[src/rtl/regfile_write_arbiter_pkg.sv]
// Shared definitions for the register-bank write arbiter.
package regfile_write_arbiter_pkg;

  localparam int unsigned DEF_DATA_W   = 32;
  localparam int unsigned DEF_ADDR_W   = 3;
  localparam int unsigned DEF_MAX_HOLD = 4;

  typedef enum logic [1:0] {
    ST_IDLE = 2'b00,
    ST_OWN0 = 2'b01,
    ST_OWN1 = 2'b10
  } arb_state_e;

endpackage

[src/rtl/regfile_write_arbiter_reg_bank_en.sv]
// Register bank with a single enabled write port, async clear and a
// combinational read mux (no write-to-read bypass).
module reg_bank_en
  import regfile_write_arbiter_pkg::*;
#(
  parameter int unsigned DATA_W = DEF_DATA_W,
  parameter int unsigned ADDR_W = DEF_ADDR_W
) (
  input  logic              clk_i,
  input  logic              rst_ni,
  input  logic              we_i,
  input  logic [ADDR_W-1:0] waddr_i,
  input  logic [DATA_W-1:0] wdata_i,
  input  logic [ADDR_W-1:0] raddr_i,
  output logic [DATA_W-1:0] rdata_o
);

  localparam int unsigned NUM_REGS = 1 << ADDR_W;

  logic [DATA_W-1:0] mem_q [NUM_REGS];

  // Storage: clear everything on reset, otherwise write one entry when enabled.
  always_ff @(posedge clk_i or negedge rst_ni) begin
    if (!rst_ni) begin
      for (int unsigned i = 0; i < NUM_REGS; i++) begin
        mem_q[i] <= '0;
      end
    end else if (we_i) begin
      mem_q[waddr_i] <= wdata_i;
    end
  end

  assign rdata_o = mem_q[raddr_i];

endmodule

[src/rtl/regfile_write_arbiter.sv]
// Two-master write arbiter for a small register bank. A Moore FSM grants
// exclusive ownership, a hold counter bounds bursts under contention and a
// round-robin priority flag resolves simultaneous requests from IDLE.
module regfile_write_arbiter
  import regfile_write_arbiter_pkg::*;
#(
  parameter int unsigned DATA_W   = DEF_DATA_W,
  parameter int unsigned ADDR_W   = DEF_ADDR_W,
  parameter int unsigned MAX_HOLD = DEF_MAX_HOLD
) (
  input  logic              clk,
  input  logic              reset,
  input  logic              req0,
  input  logic [ADDR_W-1:0] addr0,
  input  logic [DATA_W-1:0] wdata0,
  input  logic              req1,
  input  logic [ADDR_W-1:0] addr1,
  input  logic [DATA_W-1:0] wdata1,
  output logic              gnt0,
  output logic              gnt1,
  input  logic [ADDR_W-1:0] raddr,
  output logic [DATA_W-1:0] rdata,
  output logic              busy
);

  localparam int unsigned       HOLD_W    = (MAX_HOLD > 1) ? $clog2(MAX_HOLD) : 1;
  localparam logic [HOLD_W-1:0] HOLD_LAST = HOLD_W'(MAX_HOLD - 1);

  arb_state_e        state_q, state_d;
  logic [HOLD_W-1:0] hold_q, hold_d;
  logic              prio_q, prio_d;

  logic              we;
  logic [ADDR_W-1:0] waddr;
  logic [DATA_W-1:0] wdata;

  // State, hold counter and priority registers.
  always_ff @(posedge clk or negedge reset) begin
    if (!reset) begin
      state_q <= ST_IDLE;
      hold_q  <= '0;
      prio_q  <= 1'b0;
    end else begin
      state_q <= state_d;
      hold_q  <= hold_d;
      prio_q  <= prio_d;
    end
  end

  // Next-state, burst bound and owner-selected write port.
  // prio always names the side that did not get the most recent grant,
  // so it is updated on entry to an OWN state and left alone on release.
  always_comb begin
    state_d = state_q;
    hold_d  = hold_q;
    prio_d  = prio_q;
    we      = 1'b0;
    waddr   = addr0;
    wdata   = wdata0;
    unique case (state_q)
      ST_IDLE: begin
        if (req0 && (!req1 || !prio_q)) begin
          state_d = ST_OWN0;
          hold_d  = '0;
          prio_d  = 1'b1;
        end else if (req1) begin
          state_d = ST_OWN1;
          hold_d  = '0;
          prio_d  = 1'b0;
        end
      end
      ST_OWN0: begin
        if (!req0) begin
          hold_d = '0;
          if (req1) begin
            state_d = ST_OWN1;
            prio_d  = 1'b0;
          end else begin
            state_d = ST_IDLE;
          end
        end else begin
          we = 1'b1;
          if (req1 && hold_q == HOLD_LAST) begin
            state_d = ST_OWN1;
            hold_d  = '0;
            prio_d  = 1'b0;
          end else if (hold_q != HOLD_LAST) begin
            hold_d = hold_q + 1'b1;
          end
        end
      end
      ST_OWN1: begin
        waddr = addr1;
        wdata = wdata1;
        if (!req1) begin
          hold_d = '0;
          if (req0) begin
            state_d = ST_OWN0;
            prio_d  = 1'b1;
          end else begin
            state_d = ST_IDLE;
          end
        end else begin
          we = 1'b1;
          if (req0 && hold_q == HOLD_LAST) begin
            state_d = ST_OWN0;
            hold_d  = '0;
            prio_d  = 1'b1;
          end else if (hold_q != HOLD_LAST) begin
            hold_d = hold_q + 1'b1;
          end
        end
      end
      default: begin
        state_d = ST_IDLE;
        hold_d  = '0;
      end
    endcase
  end

  assign gnt0 = (state_q == ST_OWN0);
  assign gnt1 = (state_q == ST_OWN1);
  assign busy = (state_q != ST_IDLE);

  reg_bank_en #(
    .DATA_W (DATA_W),
    .ADDR_W (ADDR_W)
  ) u_bank (
    .clk_i   (clk),
    .rst_ni  (reset),
    .we_i    (we),
    .waddr_i (waddr),
    .wdata_i (wdata),
    .raddr_i (raddr),
    .rdata_o (rdata)
  );

endmodule

[config.mk]
export PLATFORM = ihp-sg13g2
export DESIGN_NAME = regfile_write_arbiter
export DESIGN_NICKNAME = d
export VERILOG_FILES = /design/src/rtl/regfile_write_arbiter_pkg.sv /design/src/rtl/regfile_write_arbiter_reg_bank_en.sv /design/src/rtl/regfile_write_arbiter.sv
export SDC_FILE = /design/constraint.sdc
export NUM_CORES = 1
export LEC_CHECK = 0
export BUFFER_PORTS_ARGS = -buffer_cell sg13g2_buf_4
export CAP_MARGIN = 20
export CORE_AREA = 20 20 259 238
export CTS_BUF_LIST = sg13g2_buf_8
export DETAILED_ROUTE_END_ITERATION = 6
export DIE_AREA = 0 0 279 258
export GPL_ROUTABILITY_DRIVEN = 1
export PLACE_DENSITY = 0.68
export SYNTH_ARGS = -nofsm -noshare
export SYNTH_HDL_FRONTEND = slang
export SYNTH_SLANG_ARGS = --single-unit
[constraint.sdc]
create_clock -name clk -period 2.39 [get_ports clk]
set_input_delay 0.3585 -clock clk [delete_from_list [all_inputs] [get_ports clk]]
set_output_delay 0.3585 -clock clk [all_outputs]
set_load 0.005 [all_outputs]
=== After elaboration in Yosys (flattened, before gate mapping) ===
Cells that the tools add are included.
Widths: inputs -> output; s select.

* $add $sub $neg: 1
* Muxes and demuxes: 36
* Bitwise logic cells: 2
* Reductions and logical operators: 12
* Equality and inequality tests: 8
* Order comparisons: 3

{| class="wikitable"
|+ Operators by type and width
! operator !! number
|-
| $bwmux 256 || 1
|-
| $mux 32 || 4
|-
| $bmux 32 s3 || 1
|-
| $demux 32 s3 || 1
|-
| $mux 2 || 14
|-
| $pmux 2 s3 || 2
|-
| $mux 1 || 10
|-
| $ge 4x4->1 const B || 2
|-
| $not 3->4 || 2
|-
| $ne 3x2->1 const B || 2
|-
| $ne 3x3->1 const B || 2
|-
| $eq 2x2->1 const B || 2
|-
| $logic_and 1x1->1 || 4
|-
| $lt 4x1->1 const B || 1
|-
| $reduce_and 4->1 || 1
|-
| $mux 3 || 1
|-
| $pmux 1 s3 || 1
|-
| $reduce_and 3->1 || 1
|-
| $reduce_bool 3->1 || 1
|-
| $add 2x1->2 const B || 1
|-
| $eq 2x1->1 const B || 1
|-
| $logic_not 1->1 || 2
|-
| $logic_not 2->1 || 1
|-
| $ne 2x2->1 const B || 1
|-
| other kinds (3) || 3
|}

* Word-level logic and storage cells: 73
* Bits in registers: 261

=== Logic depth before layout (Yosys ltp) ===
* Word-level depth: 8
* Depth in mapped cells: 7
* Mapped depth without buffers: 4

=== Hierarchy ===
A second synthesis with hierarchy kept.

* Cell total of the unflattened synthesis: 792
* Area total of the unflattened synthesis: 23031.9 µm²

{| class="wikitable"
|+ Modules (own cells, without submodules)
! module !! seq. area each (µm²) !! cells each !! area an instance (µm²) !! instances
|-
| reg_bank_en || 12541.1 || 699 || 21502.5 || 1
|-
| regfile_write_arbiter || 244.9 || 93 || 1529.5 || 1
|}

=== Worst setup path before layout ===
OpenSTA, ideal clock, no wires.

* Path type: in2out
* From: input raddr[2]
* To: output rdata[0]
* Buffers on the path: 2
* Stages on the path: 4
* Arrival time: 1.126 ns
* Slack: 0.905 ns
* Cell sequence: buf_2 -> buf_2 -> mux4_1 -> mux2_1

* Cells in the longest elaborated chain, start to end: 4

{| class="wikitable"
|+ Ends and longest elaborated chain
! what !! RTL line !! text
|-
| start: declaration || regfile_write_arbiter.sv:21 || <nowiki>input logic [ADDR_W-1:0] raddr,</nowiki>
|-
| $not 3->4 (not written as such) || regfile_write_arbiter_reg_bank_en.sv:33 || <nowiki>assign rdata_o = mem_q[raddr_i];</nowiki>
|-
| $bmux 32 s3 || regfile_write_arbiter_reg_bank_en.sv:33 ||
|-
| $mux 32 (not written as such) (2 in series) || regfile_write_arbiter_reg_bank_en.sv:33 ||
|-
| end: declaration || regfile_write_arbiter.sv:22 || <nowiki>output logic [DATA_W-1:0] rdata,</nowiki>
|}

No other way between the ends. The select of a mux whose other input is x is not followed.

=== Worst setup path in the final report ===
* From: input raddr[2]
* To: output rdata[26]

Same word-level chain as after synthesis.

==> results.yml <==
clocking:
  cts_setup_buffers: 0
  cts_made_buffers: 42
  clock_sinks: 261
  ctsResizeCount: 0
  clkTransAtPathRegs_ns: 0.03
  cts_buffer_depth: 3
  clk_latency_ns: 0.28
  postCtsHoldBufs: 0
  root_buffer: "buf_8"
  htreeDepth: 3
  cts_tree: "built"
global_route:
  grt_pass1_vias: 7998
  grt_max_degree: 9
  grt_util_all_layers_pct: 7.34
  grt_pass1_wl_um: 60600
  grt_remaining_overflow: 0
  antenna_found_initial: 0
route:
  drt-total-wl_um: 40100
  final_antenna_net_count: 0
  drc: 0
  wl_metal4_um: 266
  vias: 6870
  wl_metal3_um: 19100
  wl_metal2_um: 20700
  wl_per_cell_um: 40.1
  drtIter0Drc: 224
  drt-pass1-iter-count: 4
  vias_per_cell: 6.86
worst_setup_path:
  r2r_cells: 5
  critPathLaunchType: "input pin"
  worst-r2r-setup-slack_ns: 0.72
  crit_fanout: 8
  worst_ep_arrival_time_ns: 1.48
  crit_type: "in -> out"
  cp-end-kind: "output pin"
  critical_path_required_ns: 2.03
placed_design:
  dpl_worst_slack_ns: 0.572
  place_area_um2: 24300
  port_buffers: 111
  gp_congestion: 0.510
  dp.final_hpwl_um: 29700
logic_synthesis:
  ys_seq_elements: 261
  avgSynthCellArea_um2: 28.5
  synthCells: 803
  synth_cell_types: 22
  syn_nets: 880
  yosysSeqAreaShare_pct: 55.9
  yosysWarnings: 1
  syn-cell-area_um2: 22900
timing:
  rsz0062_at_grt: "no"
  finalSetupTns_ns: 0
  max_slew_margin_pct: 82.9
  timing.fmax_ghz: 0.544
  tightest_slew_ns: 0.428
  post-route-min-period_ns: 1.84
  drv_fanout: 0
  finalHoldViolCount: 0
  setup_viol_count_final: 0
  final-max-slew-violation-count: 0
  setup_ws_ns: 0.552
  finClkSkew_ns: 0.00716
  min_period_over_period_pct: 76.9
floorplan:
  dieHeight_um: 258
  core-area_um2: 50500
  fp-row-count: 56
  die-area_um2: 72000
  start_util_pct: 45.3
  io-pin-count: 112
  n_tap_cell: 0
  die_w_um: 279
finish:
  stdcell_area_um2: 25500
  fin_nets: 1071
  mostFrequentLayoutCells: "mux2_1, dfrbpq_1, buf_4, buf_1, mux4_1"
  final_common_cell: "mux2_1"
  post-route-util_pct: 50.4
  area.growth.synth_to_final_pct: 11.3
  layout-drive-gt1-share_pct: 18.5
  diodes: 0
hold_path:
  holdPathStages: 3
  min_path_type: "in -> reg"
job:
  drv_cap: 0
pwr:
  power_mw: 14.7
  power.density_nw_per_um2: 579
  irDropWorstVdd_mv: 4.64
  p_leak_nw: 1770
run_status:
  outcome: "finished clean"
worst paths after layout:
| kind | to | startpoint |
|---|---|---|
| max | rdata[26] | raddr[2] |
| min | state_q[1] | req1 |
| max reg2reg | u_bank.mem_q[64] | state_q[0] |
| min reg2reg | u_bank.mem_q[251] | u_bank.mem_q[251] |
| max in group asynchronous | u_bank.mem_q[185] | reset |
| min in group asynchronous | u_bank.mem_q[174] | reset |
flip-flops by register name (all words and copies together) (netlist names):
signal,flops
u_bank.mem_q,256
hold_q,2
prio_q,1
state_q,2
where the power goes:
| group | switching (mW) | internal, mW | total, mW |
|---|---|---|---|
| logic | 0.805 | 1.94 | 2.74 |
| clock network | 1.10 | 1.51 | 2.61 |
| registers | 0.693 | 8.68 | 9.38 |
| total | 2.60 | 12.1 | 14.7 |
per-layer routing:
metal,vias to the layer above,part of all wire (%),global-route usage [%]
Metal1,3609,-,-
Metal2,3193,52,17.0
Metal3,62,48,12.7
Metal4,6,0.66,0
Metal5,-,0.11,0
critical path: stages:
cell and delay [ns]:
buf_4 0.09, buf_2 0.17, buf_1 0.32, mux4_1 0.32
mux2_1 0.14, buf_4 0.09
layout make-up:
type | count | area, um2
Fill cell | 2598 | 25000
Sequential cell | 261 | 12800
Multi-Input combinational cell | 448 | 8910
Timing Repair Buffer | 235 | 2560
Clock buffer | 49 | 1160
Inverter | 6 | 32.7
Clock inverter | 2 | 12.7
synth_stat cells (all sizes together):
library cell  count  area (um2)
a21o              3        38.1
xor2              1        14.5
o21ai             7        63.5
nand2             4        29.0
nand2b            6        59.9
buf              88        1160
a22oi             5        54.2
a221oi            1        14.5
mux2            325        5900
a21oi             4        36.3
and2              4        36.3
inv               6        32.7
or2               2        18.1
mux4             64        2440
nor2             14         131
dfrbpq          261       12800
nor2b             7        63.5
nand3b            1        12.7
through the flow:
step / instances / hold WS, ns
final: 1001 / 0.249
after global routing: 1001 / 0.232
after CTS: 1001 / 0.226
after detailed placement: 950 / 0.309
after global placement: 950 / 0.308
after floorplan: 803 / 0.299
cell families (layout without fill, tap and decap cells):
logic type	Yosys count	count (layout)	synth area share (%)
flip-flops	261	261	55.9
AND/OR/NAND/NOR	38	38	1.53
multiplexers	389	389	36.4
XOR/XNOR	1	1	0.0634
buffers and inverters	94	292	5.19
AO/OA/AOI/OAI	20	20	0.903
(Power assumes the default switching activity.)
